===== src/rtl/instr_encoder.sv =====
// Program loader: packs an RV32I subset mnemonic plus operands into a 32-bit word and writes it
// to instruction memory at an auto-incrementing word address.
module instr_encoder #(
  parameter int unsigned ADDR_W = 6,
  parameter int unsigned DEPTH  = 64
) (
  input  logic              clk,
  input  logic              rst,
  input  logic              clear,
  input  logic              in_valid,
  output logic              in_ready,
  input  logic [3:0]        op_sel,
  input  logic [4:0]        rd,
  input  logic [4:0]        rs1,
  input  logic [4:0]        rs2,
  input  logic [12:0]       imm,
  output logic              mem_we,
  output logic [ADDR_W-1:0] mem_addr,
  output logic [31:0]       mem_wdata,
  output logic              err,
  output logic              full,
  output logic [ADDR_W-1:0] count
);

  typedef enum logic [1:0] {StIdle, StEnc, StWr, StFull} state_e;

  localparam logic [ADDR_W-1:0] LastAddr = ADDR_W'(DEPTH - 1);
  localparam logic [6:0]        OpcR     = 7'b0110011;

  state_e            state_q;
  logic [3:0]        op_q;
  logic [4:0]        rd_q, rs1_q, rs2_q;
  logic [12:0]       imm_q;
  logic [ADDR_W-1:0] count_q;
  logic              full_q, err_q;
  logic [31:0]       wdata_q;

  logic [31:0]       enc;
  logic              illegal;

  // 12-bit immediates must sign-extend cleanly from the 13-bit input, so imm[12] == imm[11].
  always_comb begin
    enc     = 32'h0;
    illegal = 1'b0;
    case (op_q)
      4'd0: enc = {7'b0000000, rs2_q, rs1_q, 3'b000, rd_q, OpcR};
      4'd1: enc = {7'b0100000, rs2_q, rs1_q, 3'b000, rd_q, OpcR};
      4'd2: enc = {7'b0000000, rs2_q, rs1_q, 3'b111, rd_q, OpcR};
      4'd3: enc = {7'b0000000, rs2_q, rs1_q, 3'b110, rd_q, OpcR};
      4'd4: enc = {7'b0000000, rs2_q, rs1_q, 3'b100, rd_q, OpcR};
      4'd5: enc = {7'b0000000, rs2_q, rs1_q, 3'b010, rd_q, OpcR};
      4'd6: begin
        illegal = imm_q[12] != imm_q[11];
        enc     = {imm_q[11:0], rs1_q, 3'b000, rd_q, 7'b0010011};
      end
      4'd7: begin
        illegal = imm_q[12] != imm_q[11];
        enc     = {imm_q[11:0], rs1_q, 3'b000, rd_q, 7'b0000011};
      end
      4'd8: begin
        illegal = imm_q[12] != imm_q[11];
        enc     = {imm_q[11:5], rs2_q, rs1_q, 3'b000, imm_q[4:0], 7'b0100011};
      end
      4'd9: begin
        illegal = imm_q[0];
        enc     = {imm_q[12], imm_q[10:5], rs2_q, rs1_q, 3'b000, imm_q[4:1], imm_q[11],
                   7'b1100011};
      end
      default: illegal = 1'b1;
    endcase
  end

  always_ff @(posedge clk) begin
    if (rst) begin
      state_q <= StIdle;
      op_q    <= 4'h0;
      rd_q    <= 5'h0;
      rs1_q   <= 5'h0;
      rs2_q   <= 5'h0;
      imm_q   <= 13'h0;
      count_q <= '0;
      full_q  <= 1'b0;
      err_q   <= 1'b0;
      wdata_q <= 32'h0;
    end else begin
      err_q <= 1'b0;
      if (clear) begin
        state_q <= StIdle;
        count_q <= '0;
        full_q  <= 1'b0;
      end else begin
        case (state_q)
          StIdle: begin
            if (in_valid) begin
              op_q    <= op_sel;
              rd_q    <= rd;
              rs1_q   <= rs1;
              rs2_q   <= rs2;
              imm_q   <= imm;
              state_q <= StEnc;
            end
          end
          StEnc: begin
            if (illegal) begin
              err_q   <= 1'b1;
              state_q <= StIdle;
            end else begin
              wdata_q <= enc;
              state_q <= StWr;
            end
          end
          StWr: begin
            count_q <= count_q + 1'b1;
            if (count_q == LastAddr) begin
              full_q  <= 1'b1;
              state_q <= StFull;
            end else begin
              state_q <= StIdle;
            end
          end
          StFull:  state_q <= StFull;
          default: state_q <= StIdle;
        endcase
      end
    end
  end

  // clear aborts a pending write in the same cycle it is raised.
  assign in_ready  = (state_q == StIdle) && !clear;
  assign mem_we    = (state_q == StWr) && !clear;
  assign mem_addr  = count_q;
  assign mem_wdata = wdata_q;
  assign err       = err_q;
  assign full      = full_q;
  assign count     = count_q;

endmodule


===== config.mk =====
export PLATFORM = ihp-sg13g2
export DESIGN_NAME = instr_encoder
export DESIGN_NICKNAME = d
export VERILOG_FILES = /design/src/rtl/instr_encoder.sv
export SDC_FILE = /design/constraint.sdc
export NUM_CORES = 1
export LEC_CHECK = 0
export ABC_CLOCK_PERIOD_IN_PS = 1550
export BUFFER_PORTS_ARGS = -buffer_cell sg13g2_buf_4
export CAP_MARGIN = 0
export CORE_MARGIN = 25
export CORE_UTILIZATION = 54
export CTS_CLUSTER_SIZE = 8
export DETAILED_ROUTE_END_ITERATION = 10
export HOLD_SLACK_MARGIN = 0.05
export PLACE_DENSITY = 0.81
export SYNTH_ARGS = -nofsm -noshare
export SYNTH_HDL_FRONTEND = slang
export SYNTH_SLANG_ARGS = --single-unit

===== constraint.sdc =====
create_clock -name clk -period 1.55 [get_ports clk]
set_input_delay 0.155 -clock clk [delete_from_list [all_inputs] [get_ports clk]]
set_output_delay 0.155 -clock clk [all_outputs]
set_load 0.05 [all_outputs]

==> qor.log, run 1 <==
qor: run_status.outcome finished, violations left
qor: run_status.failed_checks fanout limit
qor: setup_path.reg2reg_depth 7
qor: sta.fin_setup_tns 0 ns
qor: sta.achievable-frequency 737 MHz
qor: cts.htree_levels 4
qor: final_layout.synthToLayoutAreaGrowth 42.8%
qor: floorplan.well_tap_count 0
qor: global_routing.grt_pass1_wl 21.1 mm
qor: synthesis.post_synth.cell_area_avg 16.8 um2
qor: synthesis.synthCells 366
qor: sta.drv_slew 0
qor: placement.port_buffers 81
qor: cts.cts_tree done
qor: sta.timing.clock.skew 0.00428 ns
qor: final_layout.layout_cell_share_with_drive_strength_beyond_1 0.198
qor: final_layout.num-nets-final 610
qor: synthesis.synth.yosys.warnings 1
qor: synthesis.ys_top_cells_by_count 78 x sg13g2_nand2_1, 71 x sg13g2_dfrbpq_1, 48 x sg13g2_a21oi_1
qor: placement.preCtsSetupSlack 0.219 ns
qor: synthesis.ys.flop_type sg13g2_dfrbpq_1
qor: floorplan.die-height 157 um
qor: drt.remaining_drc_errors 0
qor: global_routing.globalRouteTotalUtil 0.0785
qor: synthesis.yosysTopAreaCell sg13g2_dfrbpq_1
qor: drt.route.vias.total 3,090
qor: setup_path.critical_path.cell_chain or2_1 > a21o_1 > a221oi_1 > buf_2 > buf_1 > nor2_1 > nor3_2
qor: synthesis.yosys.cell_count.top_type sg13g2_nand2_1
qor: floorplan.floorplan.rows 27
qor: final_layout.antenna-diode-count 0
qor: synthesis.synth_seq_cells 71
qor: setup_path.timing.critical_path.from_type flip-flop
qor: drt.antenna_violation_net_count_after_detailed_routing 0
qor: setup_path.cp-end-kind flip-flop
qor: drt.postRouteWirelength 13.5 mm
qor: drt.initialDrtViolationCount 204
qor: global_routing.grt_antenna_before_repair 0
qor: synthesis.synthTopCellsByArea sg13g2_dfrbpq_1 56%, sg13g2_nand2_1 9.2%, sg13g2_a21oi_1 7.1%
qor: floorplan.floorplan.initialDensity 0.569
qor: cts.clockRootBuffer sg13g2_buf_4
qor: sta.worst_slew_margin_rel 0.864
qor: synthesis.synth.cell_area 6160 um2
qor: sta.transition_at_the_pin_with_the_smallest_max_transition_slack 0.341 ns
qor: floorplan.die_area 24,600 um2
qor: cts.post_cts_resize_count 0
qor: sta.period_minus_slack 1.36 ns
qor: global_routing.grt_max_degree 17
qor: setup_path.criticalPathCategory reg2reg
qor: synthesis.yosysUniqueCellTypes 29
qor: worst_hold_path.hold_path_class in2reg
qor: cts.clkTransAtPathRegs 0.03 ns
qor: sta.post-route-worst-setup-slack 0.194 ns
qor: drt.via_per_inst 5.32
qor: sta.setup_viol_count_final 0
qor: setup_path.rr_endpoint mem_wdata[23]$_SDFFE_PP0P_
qor: sta.drv_fanout 1
qor: global_routing.grt_remaining_overflow 0
qor: worst_hold_path.holdPathStages 3
qor: sta.rsz0062_at_grt false
qor: cts.clk_path_buf_depth 2
qor: setup_path.critPathSlowestCell sg13g2_a221oi_1
qor: placement.post-dp-hpwl 10.1 mm
qor: cts.cts.sinks 71
qor: setup_path.worst-endpoint-arrival 1.55 ns
qor: setup_path.endpoint mem_wdata[23]$_SDFFE_PP0P_
qor: setup_path.required 1.75 ns
qor: pwr.peakVddDrop 7.25 mV
qor: sta.min_period_over_period 0.875
qor: drt.routedWlPerCell 23.2 um
qor: pwr.leakage 198 nW
qor: placement.routabilityCongestion 0.500
qor: synthesis.synthDominantCellAreaShare 0.565
qor: drt.drt_first_pass_iters 4
qor: setup_path.crit_start op_q[1]$_SDFFE_PP0P_
qor: setup_path.crit-reg2reg-launch op_q[1]$_SDFFE_PP0P_
qor: setup_path.reg_to_reg_slack_setup 0.19 ns
qor: sta.report.final.hold_viol_count 0
qor: cts.cts_made_buffers 17
qor: final_layout.fill_cells 423
qor: setup_path.timing.critical_path.fanout_max 8
qor: global_routing.first_global_vias 3,279
qor: job.drv.max_cap_violation_count 0
qor: cts.worst_skew_pair.late_latency 0.33 ns
qor: floorplan.floorplan.io_pins 84
qor: pwr.power.density 478 nW/um2
qor: synthesis.share_of_synthesized_area_occupied_by_flip_flops_and_latches 0.565
qor: setup_path.cp_slowest_stage_delay 0.24 ns
qor: floorplan.placeableCoreArea 10,800 um2
qor: floorplan.fp.dieW 157 um
worst max-delay path: cells and delay by family, from the launching register on:
family | cells | cell delay (ns)
compound gates | 2 | 0.37
simple gates | 3 | 0.30
buf+inv | 2 | 0.34
flops | 1 | 0.20
worst min path at each step:
stage,start,to,slack (ns)
2_1_floorplan,imm[0],imm_q[0]$_SDFFE_PP0P_,0.26
5_1_grt,rst,mem_wdata[28]$_SDFFE_PP0P_,0.05
6_report,clear,err$_SDFF_PP0_,0.07
3_5_place_dp,imm_q[8]$_SDFFE_PP0P_,mem_wdata[28]$_SDFFE_PP0P_,0.28
3_3_place_gp,imm_q[8]$_SDFFE_PP0P_,mem_wdata[28]$_SDFFE_PP0P_,0.28
4_1_cts,rst,mem_wdata[26]$_SDFFE_PP0P_,0.06
routing by layer:
layer	global-route usage	up-vias	wire, um
Metal1	-	1625	-
Metal2	0.210	1353	7140
Metal3	0.113	112	5470
Metal4	0.00244	0	861
Metal5	0	-	0
placed cells by master (no fill, tap or decap), types with 3 or more instances in the layout:
| cell | n |
|---|---|
| sg13g2_dfrbpq_1 | 71 |
| sg13g2_nor3_1 | 3 |
| sg13g2_inv_1 | 12 |
| sg13g2_nor2b_1 | 3 |
| sg13g2_nand2_1 | 78 |
| sg13g2_buf_4 | 82 |
| sg13g2_a21oi_1 | 48 |
| sg13g2_buf_8 | 16 |
| sg13g2_dlygate4sd3_1 | 33 |
| sg13g2_and2_1 | 12 |
| sg13g2_nand3_1 | 13 |
| sg13g2_o21ai_1 | 9 |
| sg13g2_nand2b_1 | 20 |
| sg13g2_tiehi | 71 |
| sg13g2_xor2_1 | 4 |
| sg13g2_buf_2 | 6 |
| sg13g2_nor3_2 | 11 |
| sg13g2_xnor2_1 | 3 |
| sg13g2_buf_1 | 32 |
| sg13g2_mux2_1 | 3 |
| sg13g2_nor2_1 | 26 |
| sg13g2_a22oi_1 | 13 |
flip-flops by register name, indices dropped and copies added, names as in the netlist:
register and flops:
count 6, rd_q 5, full 1, imm_q 13, rs2_q 5, mem_wdata 29
rs1_q 5, err 1, state_q 2, op_q 4
cell type report:
| cell class | instances | area [um2] | share of cell area |
|---|---|---|---|
| clock buffers | 17 | 392 | 0.0446 |
| inverters | 3 | 16.3 | 0.00186 |
| multi-input cells | 256 | 2330 | 0.265 |
| flip-flops and latches | 71 | 3480 | 0.395 |
| clock inverters | 9 | 49.0 | 0.00557 |
| tie cells | 73 | 530 | 0.0602 |
| repair buffers | 152 | 2000 | 0.228 |
metrics by stage:
step	instances	utilization	area [um2]	power [W]	hold slack [ns]
floorplan	437	-	6680	0.00275	0.261
global placement	522	0.722	7820	0.00285	0.275
detailed placement	522	0.722	7820	0.00286	0.278
CTS	581	0.812	8800	0.00421	0.0575
global route	581	0.812	8800	0.00433	0.0550
finish	581	0.812	8800	0.00420	0.0708
cell families after synthesis:
| group | Yosys count | share of synthesized area |
|---|---|---|
| AOI/OAI and AO/OA | 73 | 0.113 |
| xor gates and xnor gates | 7 | 0.0165 |
| buffers and inverters | 37 | 0.0551 |
| DFF | 71 | 0.565 |
| muxes | 3 | 0.00883 |
| other | 2 | 0.00236 |
| and+or+nand+nor | 173 | 0.239 |
where the power goes:
| part | internal, W | switching (W) |
|---|---|---|
| sequential | 0.00254 | 0.0000236 |
| clock | 0.000794 | 0.000509 |
| combinational | 0.000159 | 0.000172 |
timing repair:
item	4_1_cts	5_1_grt
hold endpoints to repair	33	0
endpoints found under the setup margin	0	0
setup buffers	0	0
hold buffers	33	0
(Power assumes the default switching activity.)
==> run 2, diff against run 1 <==
--- a/config.mk
+++ b/config.mk
@@ -8,6 +8,7 @@
 export ABC_CLOCK_PERIOD_IN_PS = 1550
 export BUFFER_PORTS_ARGS = -buffer_cell sg13g2_buf_4
 export CAP_MARGIN = 0
+export CORE_ASPECT_RATIO = 1.4
 export CORE_MARGIN = 25
 export CORE_UTILIZATION = 54
 export CTS_CLUSTER_SIZE = 8
==> qor.log, run 2 (synthesized netlist as in run 1, its figures left out) <==
qor: setup_path.critPathSlowestCell sg13g2_a221oi_1 [unchanged]
qor: sta.timing.clock.skew 0.00888 ns [was 0.00428 ns]
qor: final_layout.seq_cell_area 3480 um2 [unchanged]
qor: setup_path.cp_slowest_stage_delay 0.32 ns [was 0.24 ns]
qor: final_layout.fill_cells 463 [was 423]
qor: floorplan.placeableCoreArea 11,200 um2 [was 10,800 um2]
qor: sta.report.final.hold_viol_count 0 [unchanged]
qor: setup_path.rr_endpoint mem_wdata[30]$_SDFFE_PP0P_ [was mem_wdata[23]$_SDFFE_PP0P_]
qor: cts.cts_tree done [unchanged]
qor: worst_hold_path.holdPathEnd mem_wdata[25]$_SDFFE_PP0P_ [was err$_SDFF_PP0_]
qor: floorplan.well_tap_count 0 [unchanged]
qor: setup_path.reg_to_reg_slack_setup 0.13 ns [was 0.19 ns]
qor: drt.route.vias.total 3,160 [was 3,090]
qor: setup_path.cp_num_buf_inv 2 [unchanged]
qor: setup_path.timing.critical_path.from_type flip-flop [unchanged]
qor: final_layout.largest_register_ffs 29 [unchanged]
qor: final_layout.antenna-diode-count 0 [unchanged]
qor: setup_path.required 1.73 ns [was 1.75 ns]
qor: floorplan.die-height 176 um [was 157 um]
qor: global_routing.first_global_vias 3,243 [was 3,279]
qor: setup_path.worst-endpoint-arrival 1.61 ns [was 1.55 ns]
qor: final_layout.num-nets-final 612 [was 610]
qor: drt.antenna_violation_net_count_after_detailed_routing 0 [unchanged]
qor: drt.drt_first_pass_iters 4 [unchanged]
qor: sta.drv_slew 0 [unchanged]
qor: final_layout.final_util 0.788 [was 0.812]
qor: floorplan.floorplan.rows 33 [was 27]
qor: sta.fin_setup_tns 0 ns [unchanged]
qor: final_layout.layout_common_cells 82 x sg13g2_buf_4, 78 x sg13g2_nand2_1, 71 x sg13g2_dfrbpq_1, 71 x sg13g2_tiehi, 48 x sg13g2_a21oi_1 [unchanged]
qor: cts.cts_made_buffers 17 [unchanged]
qor: floorplan.die_area 24,700 um2 [was 24,600 um2]
qor: pwr.power.density 476 nW/um2 [was 478 nW/um2]
qor: setup_path.reg2reg_depth 7 [unchanged]
qor: global_routing.globalRouteTotalUtil 0.0827 [was 0.0785]
qor: cts.clk_path_buf_depth 2 [unchanged]
qor: drt.remaining_drc_errors 0 [unchanged]
qor: sta.finalHoldWorstSlack 0.0690 ns [was 0.0708 ns]
qor: setup_path.critical_path.cell_chain or2_1 > a21o_1 > a221oi_1 > buf_8 > buf_1 > nor2_1 > nor3_1 [was or2_1 > a21o_1 > a221oi_1 > buf_2 > buf_1 > nor2_1 > nor3_2]
qor: cts.worst_skew_pair.late_latency 0.33 ns [about the same]
qor: global_routing.grt_pass1_wl 22.0 mm [was 21.1 mm]
qor: drt.postRouteWirelength 14.5 mm [was 13.5 mm]
qor: final_layout.layout_cell_share_with_drive_strength_beyond_1 0.192 [was 0.198]
qor: setup_path.cp-end-kind flip-flop [unchanged]
qor: setup_path.crit-reg2reg-launch op_q[1]$_SDFFE_PP0P_ [unchanged]
qor: cts.clockRootBuffer sg13g2_buf_4 [unchanged]
qor: placement.preCtsSetupSlack 0.164 ns [was 0.219 ns]
qor: setup_path.worst_path_dominant_cell_family compound AO/OA/AOI/OAI gates [unchanged]
qor: pwr.leakage 217 nW [was 198 nW]
qor: floorplan.floorplan.initialDensity 0.550 [was 0.569]
qor: final_layout.multiInputGateArea 2330 um2 [unchanged]
qor: floorplan.floorplan.io_pins 84 [unchanged]
qor: sta.drv_fanout 1 [unchanged]
qor: setup_path.timing.critical_path.fanout_max 8 [unchanged]
qor: placement.routabilityCongestion 0.532 [was 0.500]
qor: cts.post_cts_resize_count 0 [unchanged]
qor: global_routing.grt_remaining_overflow 0 [unchanged]
qor: worst_hold_path.timing.hold.worst.start rst [was clear]
qor: sta.achievable-frequency 702 MHz [was 737 MHz]
qor: cts.htree_levels 4 [unchanged]
qor: final_layout.synthToLayoutAreaGrowth 43.1% [was 42.8%]
qor: setup_path.criticalPathCategory reg2reg [unchanged]
qor: sta.min_period_over_period 0.918 [was 0.875]
qor: cts.clkTransAtPathRegs 0.03 ns [about the same]
qor: global_routing.grt_antenna_before_repair 0 [unchanged]
qor: sta.period_minus_slack 1.42 ns [was 1.36 ns]
qor: sta.post-route-worst-setup-slack 0.126 ns [was 0.194 ns]
qor: final_layout.layout.cells.most_common sg13g2_buf_4 [unchanged]
qor: drt.initialDrtViolationCount 145 [was 204]
qor: worst_hold_path.holdPathStages 3 [unchanged]
qor: placement.port_buffers 81 [unchanged]
qor: job.drv.max_cap_violation_count 0 [unchanged]
qor: sta.worst_slew_margin_rel 0.852 [was 0.864]
qor: sta.transition_at_the_pin_with_the_smallest_max_transition_slack 0.371 ns [was 0.341 ns]
qor: placement.post-dp-hpwl 10.5 mm [was 10.1 mm]
qor: run_status.outcome finished, violations left [unchanged]
qor: sta.setup_viol_count_final 0 [unchanged]
qor: drt.via_per_inst 5.42 [was 5.32]
qor: sta.rsz0062_at_grt false [unchanged]
qor: pwr.peakVddDrop 5.11 mV [was 7.25 mV]
qor: worst_hold_path.hold_path_class in2reg [unchanged]
qor: floorplan.fp.dieW 140 um [was 157 um]
qor: run_status.failed_checks fanout limit [unchanged]
qor: cts.cts.sinks 71 [unchanged]
qor: global_routing.grt_max_degree 17 [unchanged]
qor: drt.routedWlPerCell 24.9 um [was 23.2 um]
[run 2: changes by cell type in the layout (fill, tap and decap cells not counted), sizes merged]
cell / previous run / this run
buf: 136 / 138
[run 2: metrics by stage]
step                      instance area (um2)  total power, W  std cells
after floorplan                          6680         0.00275        437
after global placement                   7840         0.00285        524
after detailed placement                 7840         0.00286        524
after CTS                                8820         0.00420        583
after global routing                     8820         0.00433        583
final                                    8820         0.00419        583
[run 2: timing repair]
action	in CTS	in global routing
hold endpoints to repair	33	0
hold buffers	33	0
setup buffers	0	0
[run 2: layout make-up]
class,count,share of cell area
timing repair buffer,154,0.230
tie,73,0.0601
multi-input combinational,256,0.264
inverter,3,0.00185
sequential,71,0.394
clock inverter,9,0.00555
clock buffer,17,0.0444
[run 2: worst max path at each step]
stage / from / endpoint / slack [ns] / cells past startpoint
floorplan: state_q[1]$_SDFFE_PP0P_ / rd_q[1]$_SDFFE_PP0P_ / 0.17 / 5
global placement: op_q[1]$_SDFFE_PP0P_ / mem_wdata[23]$_SDFFE_PP0P_ / 0.21 / 7
detailed placement: op_q[1]$_SDFFE_PP0P_ / mem_wdata[23]$_SDFFE_PP0P_ / 0.16 / 7
CTS: op_q[1]$_SDFFE_PP0P_ / mem_wdata[23]$_SDFFE_PP0P_ / 0.15 / 7
global route: op_q[1]$_SDFFE_PP0P_ / mem_wdata[17]$_SDFFE_PP0P_ / 0.03 / 7
finish: op_q[1]$_SDFFE_PP0P_ / mem_wdata[30]$_SDFFE_PP0P_ / 0.13 / 7
[run 2: report_power, final]
part / internal (W) / switching, W
Sequential: 0.00254 / 0.0000244
Combinational: 0.000160 / 0.000175
Clock: 0.000794 / 0.000497
Total: 0.00350 / 0.000697
[run 2: worst min-delay path, delay by kind of cell]
kind,cells,cell delay (ns)
AO/OA/AOI/OAI,1,0.05
buffers and inverters,1,0.08
AND/OR/NAND/NOR,1,0.08
[run 2: metal layers]
metal	track usage	wire [um]	part of all wire	vias up
Metal5	0	35	0.0024	-
Metal4	0.0124	1030	0.071	3
Metal3	0.103	5160	0.36	125
Metal2	0.232	8300	0.57	1411
Metal1	-	-	-	1621
==> run 3, diff against run 2 <==
--- a/config.mk
+++ b/config.mk
@@ -9,7 +9,7 @@
 export BUFFER_PORTS_ARGS = -buffer_cell sg13g2_buf_4
 export CAP_MARGIN = 0
 export CORE_ASPECT_RATIO = 1.4
-export CORE_MARGIN = 25
+export CORE_MARGIN = 20
 export CORE_UTILIZATION = 54
 export CTS_CLUSTER_SIZE = 8
 export DETAILED_ROUTE_END_ITERATION = 10
==> qor.log, run 3 (synthesized netlist as in run 1, its figures left out) <==
qor: pwr.leakage 196 nW [was 217 nW]
qor: setup_path.critPathMostFrequentCell sg13g2_buf_1
qor: sta.achievable-frequency 732 MHz [was 702 MHz]
qor: final_layout.num-nets-final 609 [was 612]
qor: cts.htree_levels 4 [unchanged]
qor: drt.postRouteWirelength 13.2 mm [was 14.5 mm]
qor: floorplan.fp.dieW 130 um [was 140 um]
qor: drt.drt_first_pass_iters 4 [unchanged]
qor: sta.drv_slew 0 [unchanged]
qor: global_routing.grt_remaining_overflow 0 [unchanged]
qor: global_routing.grt_pass1_wl 21.0 mm [was 22.0 mm]
qor: setup_path.required 1.75 ns [was 1.73 ns]
qor: cts.clk_path_buf_depth 2 [unchanged]
qor: final_layout.fill_cells 431 [was 463]
qor: sta.worst_slew_margin_rel 0.850 [was 0.852]
qor: placement.post-dp-hpwl 9.85 mm [was 10.5 mm]
qor: cts.clkTransAtPathRegs 0.03 ns [about the same]
qor: setup_path.timing.critical_path.from_type flip-flop [unchanged]
qor: sta.timing.clock.skew 0.00669 ns [was 0.00888 ns]
qor: final_layout.layout.cells.most_common sg13g2_buf_4 [unchanged]
qor: setup_path.critPathSlowestCell sg13g2_a221oi_1 [unchanged]
qor: drt.via_per_inst 5.26 [was 5.42]
qor: global_routing.grt_antenna_before_repair 0 [unchanged]
qor: run_status.outcome finished, violations left [unchanged]
qor: sta.drv_fanout 1 [unchanged]
qor: sta.transition_at_the_pin_with_the_smallest_max_transition_slack 0.376 ns [was 0.371 ns]
qor: global_routing.first_global_vias 3,124 [was 3,243]
qor: floorplan.die_area 21,700 um2 [was 24,700 um2]
qor: cts.cts_made_buffers 17 [unchanged]
qor: placement.routabilityCongestion 0.534 [was 0.532]
qor: final_layout.layout_common_cells 82 x sg13g2_buf_4, 78 x sg13g2_nand2_1, 71 x sg13g2_dfrbpq_1, 71 x sg13g2_tiehi, 48 x sg13g2_a21oi_1 [unchanged]
qor: worst_hold_path.hold_path_class in2reg [unchanged]
qor: job.drv.max_cap_violation_count 0 [unchanged]
qor: floorplan.floorplan.rows 32 [was 33]
qor: sta.report.final.hold_viol_count 0 [unchanged]
qor: final_layout.layout_cell_share_with_drive_strength_beyond_1 0.191 [was 0.192]
qor: cts.worst_skew_pair.late_latency 0.33 ns [about the same]
qor: floorplan.well_tap_count 0 [unchanged]
qor: setup_path.criticalPathCategory reg2reg [unchanged]
qor: pwr.power.density 476 nW/um2 [about the same]
qor: sta.setup_viol_count_final 0 [unchanged]
qor: pwr.peakVddDrop 4.62 mV [was 5.11 mV]
qor: setup_path.timing.critical_path.fanout_max 8 [unchanged]
qor: placement.post_dp_cell_area 7790 um2 [was 7840 um2]
qor: placement.port_buffers 81 [unchanged]
qor: floorplan.floorplan.initialDensity 0.568 [was 0.550]
qor: sta.rsz0062_at_grt false [unchanged]
qor: cts.clockRootBuffer sg13g2_buf_4 [unchanged]
qor: sta.period_minus_slack 1.37 ns [was 1.42 ns]
qor: drt.antenna_violation_net_count_after_detailed_routing 0 [unchanged]
qor: drt.initialDrtViolationCount 135 [was 145]
qor: drt.routedWlPerCell 22.7 um [was 24.9 um]
qor: final_layout.multiInputGateArea 2330 um2 [unchanged]
qor: floorplan.floorplan.io_pins 84 [unchanged]
qor: setup_path.cp_slowest_stage_delay 0.20 ns [was 0.32 ns]
qor: setup_path.critical_path.cell_chain buf_1 > nand3b_1 > o21ai_1 > a221oi_1 > buf_1 > buf_1 > nor2_1 > nor3_2 [was or2_1 > a21o_1 > a221oi_1 > buf_8 > buf_1 > nor2_1 > nor3_1]
qor: run_status.failed_checks fanout limit [unchanged]
qor: final_layout.finalInstanceArea 8790 um2 [was 8820 um2]
qor: final_layout.antenna-diode-count 0 [unchanged]
qor: global_routing.grt_max_degree 17 [unchanged]
qor: final_layout.synthToLayoutAreaGrowth 42.7% [was 43.1%]
qor: cts.cts.sinks 71 [unchanged]
qor: drt.route.vias.total 3,051 [was 3,160]
qor: final_layout.seq_cell_area 3480 um2 [unchanged]
qor: floorplan.placeableCoreArea 10,900 um2 [was 11,200 um2]
qor: sta.min_period_over_period 0.881 [was 0.918]
qor: drt.remaining_drc_errors 0 [unchanged]
qor: setup_path.worst-endpoint-arrival 1.56 ns [was 1.61 ns]
qor: cts.cts_tree done [unchanged]
qor: setup_path.cp-end-kind flip-flop [unchanged]
qor: floorplan.die-height 166 um [was 176 um]
qor: global_routing.globalRouteTotalUtil 0.0869 [was 0.0827]
qor: final_layout.largest_register_ffs 29 [unchanged]
qor: sta.fin_setup_tns 0 ns [unchanged]
## run 3: changes by cell type in the layout (fill, tap and decap cells not counted), sizes merged
cell,before,now
dlygate4sd3,33,34
buf,138,134
## run 3: metal layers
metal / global-route usage / routed length [um]
Metal2: 0.254 / 7660
Metal3: 0.110 / 4790
Metal4: 0.00453 / 669
Metal5: 0 / 56
## run 3: metrics by stage
| stage | instances | setup slack, ns | hold WS, ns | utilization | total power (W) |
|---|---|---|---|---|---|
| 4_1_cts | 580 | 0.182 | 0.0631 | 0.810 | 0.00419 |
| 6_report | 580 | 0.184 | 0.0743 | 0.810 | 0.00418 |
| 2_1_floorplan | 437 | 0.174 | 0.261 | - | 0.00275 |
| 5_1_grt | 580 | 0.0648 | 0.0549 | 0.810 | 0.00430 |
| 3_3_place_gp | 520 | 0.290 | 0.272 | 0.718 | 0.00285 |
| 3_5_place_dp | 520 | 0.208 | 0.280 | 0.718 | 0.00286 |
## run 3: repair_timing
item | in CTS | in global routing
setup buffers | 0 | 0
gates resized for setup | 0 | 0
endpoints found under the hold margin | 35 | 0
hold buffers | 34 | 0
## run 3: area by class of cell
cell class | instances | share of cell area
Sequential cell | 71 | 0.396
Multi-Input combinational cell | 256 | 0.265
Timing Repair Buffer | 151 | 0.227
Tie cell | 73 | 0.0603
Clock buffer | 17 | 0.0446
Clock inverter | 9 | 0.00557
Inverter | 3 | 0.00186
## run 3: path summary, 6_finish.rpt
kind / cells past startpoint / startpoint / to / slack, ns
min reg2reg: 2 / imm_q[7]$_SDFFE_PP0P_ / mem_wdata[27]$_SDFFE_PP0P_ / 0.29
max: 8 / op_q[1]$_SDFFE_PP0P_ / mem_wdata[23]$_SDFFE_PP0P_ / 0.18
min: 3 / clear / state_q[1]$_SDFFE_PP0P_ / 0.07
max reg2reg: 8 / op_q[1]$_SDFFE_PP0P_ / mem_wdata[23]$_SDFFE_PP0P_ / 0.18
## run 3: power breakdown
group	switching [W]	total [W]	internal (W)
Combinational	0.000171	0.000330	0.000158
Sequential	0.0000232	0.00257	0.00254
Clock	0.000490	0.00128	0.000793
Total	0.000684	0.00418	0.00350
## run 3: critical path: cells and delay by family (launching register included)
family,cells,cell delay [ns]
buf+inv,3,0.50
simple gates,3,0.28
compound gates,2,0.28
flops,1,0.19
